## src/rtl/button_conditioner_if.sv

```systemverilog
// button_conditioner_if
//   Groups the button-side signals of the conditioner into one bundle.
//   BTN_RAW      3  raw asynchronous buttons (bit0 START, bit1 STOP, bit2 INC)
//   BTN_LEVEL    3  debounced, synchronized levels, same bit order
//   START_PULSE  1  one-cycle pulse per accepted START press
//   STOP_PULSE   1  one-cycle pulse per accepted STOP press
//   INC_PULSE    1  one-cycle pulse per INC press plus auto-repeat pulses
//   master : the conditioner (consumes BTN_RAW, drives everything else)
//   slave  : the user of the conditioned buttons (drives BTN_RAW)
interface button_conditioner_if;
  logic [2:0] BTN_RAW;
  logic [2:0] BTN_LEVEL;
  logic       START_PULSE;
  logic       STOP_PULSE;
  logic       INC_PULSE;

  modport master (
    input  BTN_RAW,
    output BTN_LEVEL,
    output START_PULSE,
    output STOP_PULSE,
    output INC_PULSE
  );

  modport slave (
    output BTN_RAW,
    input  BTN_LEVEL,
    input  START_PULSE,
    input  STOP_PULSE,
    input  INC_PULSE
  );
endinterface

```

## src/rtl/button_conditioner.sv

```systemverilog
// button_conditioner
//   Synchronizes and debounces three push buttons (START, STOP, INC), turns
//   accepted presses into one-cycle pulses and auto-repeats INC while held.
//   Ports:
//     CLK_100M  in   system clock, everything runs on its rising edge
//     RST_N     in   asynchronous active-low reset
//     btn       bus  button_conditioner_if.master (raw buttons in, levels and
//                    pulses out)
//   Parameters:
//     DEBOUNCE_CYCLES  stable synchronized samples needed to accept a change
//     REPEAT_DELAY     cycles from the first INC pulse to the first repeat
//     REPEAT_PERIOD    cycles between successive repeat pulses
module button_conditioner #(
  parameter int unsigned DEBOUNCE_CYCLES = 1000000,
  parameter int unsigned REPEAT_DELAY    = 50000000,
  parameter int unsigned REPEAT_PERIOD   = 10000000
) (
  input  logic                        CLK_100M,
  input  logic                        RST_N,
  button_conditioner_if.master        btn
);

  localparam int unsigned DB_W    = $clog2(DEBOUNCE_CYCLES);
  localparam int unsigned RPT_MAX = (REPEAT_DELAY > REPEAT_PERIOD) ? REPEAT_DELAY : REPEAT_PERIOD;
  localparam int unsigned RPT_W   = $clog2(RPT_MAX);

  localparam logic [DB_W-1:0]  DB_LAST     = DB_W'(DEBOUNCE_CYCLES - 1);
  localparam logic [RPT_W-1:0] DELAY_LAST  = RPT_W'(REPEAT_DELAY - 1);
  localparam logic [RPT_W-1:0] PERIOD_LAST = RPT_W'(REPEAT_PERIOD - 1);

  localparam int CH_START = 0;
  localparam int CH_STOP  = 1;
  localparam int CH_INC   = 2;

  // ---------------------------------------------------------------------
  // Two-flop synchronizer on every raw button
  // ---------------------------------------------------------------------
  logic [2:0] sync1_reg;
  logic [2:0] sync2_reg;

  always_ff @(posedge CLK_100M or negedge RST_N) begin
    if (!RST_N) begin
      sync1_reg <= 3'b000;
      sync2_reg <= 3'b000;
    end else begin
      sync1_reg <= btn.BTN_RAW;
      sync2_reg <= sync1_reg;
    end
  end

  // ---------------------------------------------------------------------
  // Per-channel debounce: the counter runs only while the synchronized value
  // disagrees with the accepted level, so any agreeing sample restarts it.
  // ---------------------------------------------------------------------
  logic [2:0] stable_level;

  genvar gi;
  generate
    for (gi = 0; gi < 3; gi++) begin : g_debounce
      logic            stable_reg;
      logic [DB_W-1:0] db_cnt_reg;

      always_ff @(posedge CLK_100M or negedge RST_N) begin
        if (!RST_N) begin
          stable_reg <= 1'b0;
          db_cnt_reg <= '0;
        end else if (sync2_reg[gi] != stable_reg) begin
          if (db_cnt_reg == DB_LAST) begin
            stable_reg <= sync2_reg[gi];
            db_cnt_reg <= '0;
          end else begin
            db_cnt_reg <= db_cnt_reg + 1'b1;
          end
        end else begin
          db_cnt_reg <= '0;
        end
      end

      assign stable_level[gi] = stable_reg;
    end
  endgenerate

  // ---------------------------------------------------------------------
  // Edge detection on the accepted levels
  // ---------------------------------------------------------------------
  logic [2:0] stable_d_reg;
  logic [2:0] level_rise;
  logic [2:0] level_fall;

  always_ff @(posedge CLK_100M or negedge RST_N) begin
    if (!RST_N) begin
      stable_d_reg <= 3'b000;
    end else begin
      stable_d_reg <= stable_level;
    end
  end

  assign level_rise = stable_level & ~stable_d_reg;
  assign level_fall = ~stable_level & stable_d_reg;

  // START and STOP: single pulse per press. STOP wins a same-cycle tie so a
  // controller never sees both commands at once.
  logic start_pulse_reg;
  logic stop_pulse_reg;

  always_ff @(posedge CLK_100M or negedge RST_N) begin
    if (!RST_N) begin
      start_pulse_reg <= 1'b0;
      stop_pulse_reg  <= 1'b0;
    end else begin
      start_pulse_reg <= level_rise[CH_START] & ~level_rise[CH_STOP];
      stop_pulse_reg  <= level_rise[CH_STOP];
    end
  end

  // ---------------------------------------------------------------------
  // INC auto-repeat FSM
  // ---------------------------------------------------------------------
  typedef enum logic [1:0] {
    ST_IDLE   = 2'd0,
    ST_DELAY  = 2'd1,
    ST_REPEAT = 2'd2
  } state_t;

  state_t           state_reg;
  state_t           state_next;
  logic [RPT_W-1:0] rpt_cnt_reg;
  logic [RPT_W-1:0] rpt_cnt_next;
  logic             inc_pulse_reg;
  logic             inc_pulse_next;

  always_ff @(posedge CLK_100M or negedge RST_N) begin
    if (!RST_N) begin
      state_reg     <= ST_IDLE;
      rpt_cnt_reg   <= '0;
      inc_pulse_reg <= 1'b0;
    end else begin
      state_reg     <= state_next;
      rpt_cnt_reg   <= rpt_cnt_next;
      inc_pulse_reg <= inc_pulse_next;
    end
  end

  // A release always takes priority over a repeat tick landing on the same
  // cycle, so letting go never produces a trailing pulse.
  always_comb begin
    state_next     = state_reg;
    rpt_cnt_next   = rpt_cnt_reg + 1'b1;
    inc_pulse_next = 1'b0;
    case (state_reg)
      ST_IDLE: begin
        rpt_cnt_next = '0;
        if (level_rise[CH_INC]) begin
          state_next     = ST_DELAY;
          inc_pulse_next = 1'b1;
        end
      end
      ST_DELAY: begin
        if (level_fall[CH_INC]) begin
          state_next   = ST_IDLE;
          rpt_cnt_next = '0;
        end else if (rpt_cnt_reg == DELAY_LAST) begin
          state_next     = ST_REPEAT;
          rpt_cnt_next   = '0;
          inc_pulse_next = 1'b1;
        end
      end
      ST_REPEAT: begin
        if (level_fall[CH_INC]) begin
          state_next   = ST_IDLE;
          rpt_cnt_next = '0;
        end else if (rpt_cnt_reg == PERIOD_LAST) begin
          rpt_cnt_next   = '0;
          inc_pulse_next = 1'b1;
        end
      end
      default: begin
        state_next   = ST_IDLE;
        rpt_cnt_next = '0;
      end
    endcase
  end

  // ---------------------------------------------------------------------
  // Outputs
  // ---------------------------------------------------------------------
  assign btn.BTN_LEVEL   = stable_level;
  assign btn.START_PULSE = start_pulse_reg;
  assign btn.STOP_PULSE  = stop_pulse_reg;
  assign btn.INC_PULSE   = inc_pulse_reg;

endmodule

```

## src/flat_wrapper.sv

```systemverilog
// flat-port wrapper written by rule: the top's interface ports become plain ports
module button_conditioner_flat 
#(
  parameter int unsigned DEBOUNCE_CYCLES = 1000000,
  parameter int unsigned REPEAT_DELAY    = 50000000,
  parameter int unsigned REPEAT_PERIOD   = 10000000
)
  (CLK_100M, RST_N, btn_BTN_RAW, btn_BTN_LEVEL, btn_START_PULSE, btn_STOP_PULSE, btn_INC_PULSE);
  button_conditioner_if btn_i ();
  input  logic CLK_100M;
  input  logic RST_N;
  input wire logic [$bits(btn_i.BTN_RAW)-1:0] btn_BTN_RAW;
  output wire logic [$bits(btn_i.BTN_LEVEL)-1:0] btn_BTN_LEVEL;
  output wire logic [$bits(btn_i.START_PULSE)-1:0] btn_START_PULSE;
  output wire logic [$bits(btn_i.STOP_PULSE)-1:0] btn_STOP_PULSE;
  output wire logic [$bits(btn_i.INC_PULSE)-1:0] btn_INC_PULSE;
  assign btn_i.BTN_RAW = btn_BTN_RAW;
  assign btn_BTN_LEVEL = btn_i.BTN_LEVEL;
  assign btn_START_PULSE = btn_i.START_PULSE;
  assign btn_STOP_PULSE = btn_i.STOP_PULSE;
  assign btn_INC_PULSE = btn_i.INC_PULSE;
  button_conditioner #(.DEBOUNCE_CYCLES(DEBOUNCE_CYCLES), .REPEAT_DELAY(REPEAT_DELAY), .REPEAT_PERIOD(REPEAT_PERIOD)) u_core (.CLK_100M(CLK_100M), .RST_N(RST_N), .btn(btn_i));
endmodule
```

## config.mk

```make
export PLATFORM = ihp-sg13g2
export DESIGN_NAME = button_conditioner_flat
export DESIGN_NICKNAME = d
export VERILOG_FILES = /design/src/rtl/button_conditioner_if.sv /design/src/rtl/button_conditioner.sv /design/src/flat_wrapper.sv
export SDC_FILE = /design/constraint.sdc
export NUM_CORES = 1
export LEC_CHECK = 0
export BUFFER_PORTS_ARGS = -buffer_cell sg13g2_buf_2
export CAP_MARGIN = 30
export CORE_MARGIN = 24
export CORE_UTILIZATION = 30
export DETAILED_ROUTE_END_ITERATION = 10
export GPL_TIMING_DRIVEN = 0
export PLACE_DENSITY = 0.46
export SYNTH_ARGS = -nofsm -noshare
export SYNTH_HDL_FRONTEND = slang
export SYNTH_SLANG_ARGS = --single-unit
```

## constraint.sdc

```tcl
create_clock -name CLK_100M -period 2.6 [get_ports CLK_100M]
set_input_delay 0.26 -clock CLK_100M [delete_from_list [all_inputs] [get_ports CLK_100M]]
set_output_delay 0.26 -clock CLK_100M [all_outputs]
set_load 0.05 [all_outputs]
```

==> results of run 1 <==
-- kinds of logic after synthesis --
| kind of cell | Yosys count |
|---|---|
| AND/OR/NAND/NOR | 248 |
| flip-flops | 103 |
| XOR/XNOR | 84 |
| buffers and inverters | 53 |
| AO/OA/AOI/OAI | 15 |
| multiplexers | 2 |
-- power breakdown --
part	internal [W]	switching (W)
combinational	0.0000173	0.0000375
sequential	0.00216	0.00000855
clock	0.000932	0.000479
-- layer usage --
metal | GRT usage, % | share of wire, % | vias up | wire, um
Metal5 | 0 | 0 | - | 0
Metal4 | 0 | 0.50 | 0 | 68
Metal3 | 6.86 | 47 | 19 | 6380
Metal2 | 9.48 | 53 | 1548 | 7260
Metal1 | - | - | 1875 | -
-- critical path: stages, from the launching register on --
cell and delay [ns]:
dfrbpq_1 0.23, nand4_1 0.11, buf_1 0.14, nor3_1 0.16, buf_2 0.13, buf_1 0.17
nand4_1 0.18, xor2_1 0.13, nor2_1 0.05
-- cell usage in the layout (no fill, tap or decap), drive strengths merged --
master  count
inv        26
nor2b       6
a21oi       4
nor2       95
dfrbpq    103
buf        85
or2         1
o21ai       5
nand2b      8
a221oi      3
a22oi       2
and4       13
or3         1
xnor2      44
nor4       18
xor2       40
and2        3
mux2        2
nand3      29
nand3b      1
a21o        1
nand4      25
nor3       13
nand2      31
and3        4
-- through the flow --
step / area (um^2) / hold slack, ns / cells
2_1_floorplan: 9170 / 0.184 / 505
3_3_place_gp: 9260 / 0.187 / 515
6_report: 10200 / 0.0428 / 563
5_1_grt: 10200 / 0.00291 / 563
3_5_place_dp: 9420 / 0.187 / 537
4_1_cts: 10200 / 0.0247 / 563
-- path summary, 6_finish.rpt --
kind                                                              start                                            end  slack [ns]  cells after the start
max in group asynchronous                                         RST_N                u_core.rpt_cnt_reg[7]$_DFF_PN0_        1.68                      4
min in group asynchronous                                         RST_N                u_core.rpt_cnt_reg[3]$_DFF_PN0_        0.30                      2
max reg2reg                u_core.g_debounce[2].db_cnt_reg[0]$_DFF_PN0_  u_core.g_debounce[2].db_cnt_reg[18]$_DFF_PN0_        1.17                      8
min reg2reg                               u_core.sync1_reg[0]$_DFF_PN0_                  u_core.sync2_reg[0]$_DFF_PN0_        0.19                      0
max                        u_core.g_debounce[2].db_cnt_reg[0]$_DFF_PN0_  u_core.g_debounce[2].db_cnt_reg[18]$_DFF_PN0_        1.17                      8
min                                                      btn_BTN_RAW[0]                  u_core.sync1_reg[0]$_DFF_PN0_        0.04                      1
-- final cells by class --
class	instances	area (um^2)
clock inverters	9	49.0
flip-flops and latches	103	5050
repair buffers	32	250
clock buffers	17	749
inverters	17	92.5
plain buffers	36	368
multi-input cells	349	3670
fillers	1882	19500
==> run metrics, run 1 <==
simple-gate share of the synthesized area=24.5%; power density over cell area=355 mW/mm^2; P&R area growth vs syn=11.4%; Clock Sinks=103; Post-Place Setup Slack=1.17 ns; largest family of logic cells by synthesized area=simple AND/OR/NAND/NOR gates; final setup violation count=0; vias in the first global route=3785; Die Ht=223 um; # IOs=11; Core ar.=0.0297 mm^2; drt first pass iters=4; IO buf count=10; post-synthesis sequential area ratio=55.0%; max-slew violations=0; worst skew pair latency=0.31 ns; Clock H-tree levels=4; Synth Register Bits=103; Max-cap violations=0; Num CTS Buffers=17; clock slew at reported path FFs=0.03 ns; Yosys cell types=32; setup TNS=0 ns; total grt overflow=0; DR iter-0 viols=112; DR WL/cell=24.3 um; worst hold path type=input port to flip-flop; n_taps=0; post-synthesis average cell area=18.2 um^2; Final Hold Viols=0; maximum vdd drop=8.27 mV; max reg flops=60; unrepaired setup endpoints after global routing=false; fin nets=561; Startpoint Class=flip-flop; Slew @ Worst Pin=0.284 ns; P_leak=1270 nW; top cell type's share of synthesized area=55.0%; share of cells above drive strength 1=9.41%; CP Max Fanout=8; HPWL after DPL=9.95 mm; mean number of vias per cell=6.11; WP data required=2.78 ns; Syn Inst Count=505; n_diodes=0; Post-CTS Setup Bufs=0; syn_nets=510; Placer Congestion=0.442; Total Power=0.00363 W; Clock Path Buffers=2; Tmin final=1.43 ns; violated checks=max-fanout violations; Core Rows=45; CP arrival=1.61 ns; Post-Syn Area=0.00917 mm^2; most numerous cell in the Yosys netlist=dfrbpq_1; clock skew=0.00921 ns; XOR/XNOR Fraction of Synth Area=13.3%; clk root buf=buf_8; CTS tree=done; most area-consuming cells after synthesis=dfrbpq_1, nor2_1, xnor2_1; max-fanout violation count=1; Yosys Warn Count=1; highest clock rate=699 MHz; die area=0.0497 mm^2; gr usage total=4.02%; post-synthesis compound-gate area fraction=1.80%; initial antenna violation count=0; DRC=0; post-synthesis mux area share=0.396%; Setup WS post-layout=1.17 ns; area leader, netlist=dfrbpq_1; Top FF cell, synth=dfrbpq_1; starting density of the core=30.9%; largest net degree at the start of global routing=17; routed wire length=13.7 mm; first-pass GRT wire length=22.9 mm; Via Count=3442; most frequent cells after synthesis=dfrbpq_1, nor2_1, xnor2_1; crit share post-route=55.0%; worst rel slew slack=88.7%; fin util=34.4%; Detail Route Antenna Nets=0; status=complete, but fails checks; # resized after CTS=0; critical path class=flip-flop to flip-flop; Post-CTS Hold Fix Bufs=0; Die Wd=223 um; Critical Path End Type=flip-flop
Note: power is estimated with default switching activity, not from simulation.
==> run 2: changes to the inputs <==
--- a/config.mk
+++ b/config.mk
@@ -11,7 +11,7 @@
 export CORE_UTILIZATION = 30
 export DETAILED_ROUTE_END_ITERATION = 10
 export GPL_TIMING_DRIVEN = 0
-export PLACE_DENSITY = 0.46
+export PLACE_DENSITY = 0.48
 export SYNTH_ARGS = -nofsm -noshare
 export SYNTH_HDL_FRONTEND = slang
 export SYNTH_SLANG_ARGS = --single-unit
==> constraint.sdc (replaced) <==
create_clock -name CLK_100M -period 1.18 [get_ports CLK_100M]
set_input_delay 0.118 -clock CLK_100M [delete_from_list [all_inputs] [get_ports CLK_100M]]
set_output_delay 0.118 -clock CLK_100M [all_outputs]
set_load 0.05 [all_outputs]
==> run 2 against run 1 <==
  * The run ends with max-fanout violations, negative setup slack unresolved
  * Die area unchanged
  * Fmax rose by 20%
  * Design area rose by 6.8%
  * Critical endpoint is now u_core.rpt_cnt_reg[15]$_DFF_PN0_
  * Largest power group unchanged
  * Non-clock buffer count up 55
  * Critical path depth is the same
  * Power up 120%
==> run metrics, run 2 (synthesis gave the netlist of run 1 again) <==
Die Wd=223 um; gr usage total=4.00%; IO buf count=10; vias in the first global route=3646; initial antenna violation count=0; Via Count=3607; CP arrival=1.38 ns; Startpoint Class=flip-flop; clock slew at reported path FFs=0.03 ns; final setup violation count=6; filler cell count in the final layout=1873; Final Instance Count excl. Fillers=618; Total Power=0.00801 W; max-slew violations=0; Clock Path Buffers=2; first-pass GRT wire length=23.0 mm; share of cells above drive strength 1=19.4%; worst skew pair latency=0.30 ns; routed wire length=14.5 mm; DR iter-0 viols=97; unrepaired setup endpoints after global routing=true; Detail Route Antenna Nets=0; DR WL/cell=23.4 um; WP data required=1.36 ns; Placer Congestion=0.439; Placed Area=0.00944 mm^2; Metal4 GRT Util=0%; GR Util Metal2=9.88%; # IOs=11; drt first pass iters=4; critical path class=flip-flop to flip-flop; Setup WS post-layout=-0.0171 ns; largest net degree at the start of global routing=17; Core ar.=0.0297 mm^2; maximum vdd drop=11.5 mV; starting density of the core=30.9%; highest clock rate=835 MHz; clock skew=0.00671 ns; max reg flops=60; CP Max Fanout=7; n_taps=0; violated checks=max-fanout violations, negative setup slack; Metal3 Track Usage GR=6.48%; most frequent cells in the layout=nor2_1, buf_1, dfrbpq_1; crit share post-route=101%; total grt overflow=0; CTS tree=done; Clock H-tree levels=4; Worst R2R Path Depth=8; status=complete, but fails checks; die area=0.0497 mm^2; worst rel slew slack=89.8%; design area=0.0109 mm^2; mean number of vias per cell=5.84; Slew @ Worst Pin=0.255 ns; clk root buf=buf_8; Hold Path Depth=0; Final Hold Viols=0; HPWL after DPL=9.76 mm; GRT busiest layer=Metal2; commonest non-fill, non-tap cell in the layout=nor2_1; DRC=0; Critical Path End Type=flip-flop; P&R area growth vs syn=19.0%; worst hold path type=flip-flop to flip-flop; Storage cell area=0.00509 mm^2; Num CTS Buffers=17; Max-cap violations=0; Clock Sinks=103; power density over cell area=733 mW/mm^2; P_leak=1230 nW; Core Rows=45; Die Ht=223 um; Placed Instances=539; max-fanout violation count=1; fin util=36.7%; n_diodes=0; Tmin final=1.20 ns; area of the multi-input gates=0.00379 mm^2; fin nets=616
## run 2: changes by cell type in the layout (fill, tap and decap cells not counted), moves of 5 or more
cell,change
buf_1,+37
buf_2,+7
buf_4,+5
dfrbpq_1,-27
dfrbpq_2,+27
nor2_1,-7
nor2_2,+7
nor4_1,-5
nor4_2,+5
## run 2: path summary, 6_finish.rpt
check | endpoint | slack [ns] | from
worst max-delay path | u_core.rpt_cnt_reg[15]$_DFF_PN0_ | -0.02 | u_core.rpt_cnt_reg[14]$_DFF_PN0_
worst min-delay path | u_core.sync2_reg[1]$_DFF_PN0_ | 0.19 | u_core.sync1_reg[1]$_DFF_PN0_
worst max register to register | u_core.rpt_cnt_reg[15]$_DFF_PN0_ | -0.02 | u_core.rpt_cnt_reg[14]$_DFF_PN0_
min in group asynchronous | u_core.g_debounce[1].db_cnt_reg[18]$_DFF_PN0_ | 0.28 | RST_N
worst min register to register | u_core.sync2_reg[1]$_DFF_PN0_ | 0.19 | u_core.sync1_reg[1]$_DFF_PN0_
max in group asynchronous | u_core.g_debounce[2].db_cnt_reg[6]$_DFF_PN0_ | 0.28 | RST_N
## run 2: area by class of cell
cell class,instances,share of cell area (%)
plain buffers,26,2.84
repair buffers,97,7.63
inverters,17,0.881
clock buffers,17,6.86
flip-flops and latches,103,46.7
multi-input cells,349,34.7
clock inverters,9,0.449
## run 2: layer usage
| metal | wire, um | up-vias |
|---|---|---|
| Metal1 | - | 1980 |
| Metal2 | 8230 | 1605 |
| Metal3 | 6170 | 22 |
| Metal4 | 65 | 0 |
| Metal5 | 0 | - |
## run 2: worst max-delay path, stage by stage (launching register included)
cell and delay [ns]:
dfrbpq_1 0.17, buf_4 0.10, and4_1 0.18, and2_1 0.11, nand4_1 0.12, buf_2 0.13, a22oi_1 0.11, buf_8 0.12
nor2_2 0.03
## run 2: stage by stage
| stage | hold slack [ns] | setup TNS, ns | worst slack, ns |
|---|---|---|---|
| floorplan | 0.150 | 0 | 0.0335 |
| global placement | 0.185 | -53.40 | -0.513 |
| detailed placement | 0.184 | -5.61 | -0.222 |
| CTS | 0.175 | -0.120 | -0.0424 |
| global route | 0.172 | -0.781 | -0.0813 |
| finish | 0.188 | -0.0616 | -0.0171 |
## run 2: repair_timing
action                                  4_1_cts  5_1_grt
endpoints found under the setup margin       45       58
setup buffers                                24       36
hold buffers                                  3        0
gates resized for setup                      27       45
pin swaps                                    19       28
hold endpoints to repair                      3        0
## run 2: power breakdown
group / total [W] / internal (W) / switching (W)
combinational: 0.000135 / 0.0000489 / 0.0000863
sequential: 0.00478 / 0.00476 / 0.0000171
clock: 0.00309 / 0.00205 / 0.00104
total: 0.00801 / 0.00686 / 0.00114
==> run 3: changes to the inputs <==
--- a/config.mk
+++ b/config.mk
@@ -7,7 +7,6 @@
 export LEC_CHECK = 0
 export BUFFER_PORTS_ARGS = -buffer_cell sg13g2_buf_2
 export CAP_MARGIN = 30
-export CORE_MARGIN = 24
 export CORE_UTILIZATION = 30
 export DETAILED_ROUTE_END_ITERATION = 10
 export GPL_TIMING_DRIVEN = 0
==> run 3 against run 2 <==
  * Clock power about the same
  * Highest routed layer unchanged
  * Count of clock-buffer cells in the layout unchanged
  * Non-clock buffer count decreased by 5
  * Worst setup slack better by 0.033 ns
  * The run ends with max-fanout violations unresolved
  * Largest cell class unchanged
  * Critical path depth increased by 1
  * Largest power group unchanged
  * Flip-flop and latch count unchanged
  * Via count grew 2.7%
  * Sequential share of layout area is 0.082 points higher
==> run metrics, run 3 (synthesis gave the netlist of run 1 again) <==
CP arrival=1.34 ns; status=complete, but fails checks; Total Power=0.00801 W; # IOs=11; P_leak=1220 nW; largest net degree at the start of global routing=17; crit share post-route=98.6%; Placed Area=0.00943 mm^2; worst skew pair latency=0.30 ns; P&R area growth vs syn=19.0%; wl on Metal2=7.80 mm; CTS tree=done; share of cells above drive strength 1=19.4%; final setup violation count=0; die area=0.0440 mm^2; gr usage total=4.55%; total grt overflow=0; routed wire length=14.3 mm; starting density of the core=31.0%; Final Instance Count excl. Fillers=613; Final Hold Viols=0; n_diodes=0; CP Max Fanout=7; mean number of vias per cell=6.04; n_taps=0; Die Ht=210 um; Placed Instances=538; fin nets=611; Tmin final=1.16 ns; maximum vdd drop=15.4 mV; Detail Route Antenna Nets=0; Critical Path End Type=flip-flop; fin util=36.8%; Clock H-tree levels=4; first-pass GRT wire length=23.4 mm; Core Rows=45; Via Count=3705; clk root buf=buf_8; max-fanout violation count=1; Startpoint Class=flip-flop; power density over cell area=734 mW/mm^2; critical path class=flip-flop to flip-flop; IO buf count=10; DR WL/cell=23.4 um; Num CTS Buffers=17; most frequent cells in the layout=nor2_1, buf_1, dfrbpq_1; Slew @ Worst Pin=0.291 ns; highest clock rate=859 MHz; clock slew at reported path FFs=0.03 ns; violated checks=max-fanout violations; DR iter-0 viols=188; vias in the first global route=3856; design area=0.0109 mm^2; Max-cap violations=0; Die Wd=210 um; max reg flops=60; worst hold path type=input port to asynchronous set/reset pin; HPWL after DPL=9.80 mm; Placer Congestion=0.473; Core ar.=0.0296 mm^2; initial antenna violation count=0; unrepaired setup endpoints after global routing=true; worst rel slew slack=88.4%; drt first pass iters=4; Clock Path Buffers=2; WP data required=1.36 ns; Metal3 wire length=6.31 mm; max-slew violations=0; DRC=0; Metal4 wire len=221 um; setup TNS=0 ns; commonest non-fill, non-tap cell in the layout=nor2_1; Clock Sinks=103; clock skew=0.00381 ns
-- run 3: changes by cell type in the layout (fill, tap and decap cells not counted), sizes merged --
cell / before / now
buf: 137 / 132
-- run 3: layer usage --
| layer | GRT usage, % | share of wire, % | vias up |
|---|---|---|---|
| Metal5 | 0 | 0 | - |
| Metal4 | 0.0699 | 1.5 | 0 |
| Metal3 | 7.25 | 44 | 48 |
| Metal2 | 11.3 | 54 | 1676 |
| Metal1 | - | - | 1981 |
-- run 3: worst max-delay path, stage by stage (launching register included) --
cell,delay [ns]
dfrbpq_2,0.20
nand4_1,0.11
buf_2,0.11
nor3_2,0.10
buf_2,0.12
buf_8,0.09
buf_8,0.07
nand3_1,0.08
xor2_1,0.12
nor2_1,0.05
-- run 3: cell type report --
class                      count  area [um^2]
multi-input combinational    349         3810
inverter                      17         94.3
buffer                        25          307
clock inverter                 9         49.0
sequential                   103         5100
clock buffer                  17          749
timing repair buffer          93          806
fill                        1883        18700
-- run 3: path summary, 6_finish.rpt --
path	start	endpoint	slack (ns)	depth (start not counted)
setup / recovery	u_core.g_debounce[2].db_cnt_reg[0]$_DFF_PN0_	u_core.g_debounce[2].db_cnt_reg[17]$_DFF_PN0_	0.02	9
hold / removal	RST_N	u_core.rpt_cnt_reg[9]$_DFF_PN0_	0.16	2
setup reg to reg	u_core.g_debounce[2].db_cnt_reg[0]$_DFF_PN0_	u_core.g_debounce[2].db_cnt_reg[17]$_DFF_PN0_	0.02	9
hold reg to reg	u_core.sync1_reg[0]$_DFF_PN0_	u_core.sync2_reg[0]$_DFF_PN0_	0.19	0
max in group asynchronous	RST_N	u_core.rpt_cnt_reg[16]$_DFF_PN0_	0.30	5
min in group CLK_100M	u_core.sync1_reg[0]$_DFF_PN0_	u_core.sync2_reg[0]$_DFF_PN0_	0.19	0
-- run 3: metrics by stage --
step           hold WS, ns  setup WS (ns)
2_1_floorplan        0.150         0.0335
3_3_place_gp         0.186         -0.508
3_5_place_dp         0.184         -0.180
4_1_cts              0.177        -0.0302
5_1_grt              0.188        -0.0910
6_report             0.162         0.0164
-- run 3: timing repair --
action	CTS	global route
hold buffers	3	0
gates resized for setup	26	55
cloned	0	0
setup buffers	19	38
endpoints found under the hold margin	3	0
pin swaps	15	32
setup endpoints to repair	43	62
-- run 3: where the power goes --
part           internal (W)  total [W]  switching [W]
Sequential          0.00476    0.00478      0.0000144
Combinational     0.0000480   0.000139      0.0000909
Clock               0.00205    0.00309        0.00104
Total               0.00686    0.00801        0.00114
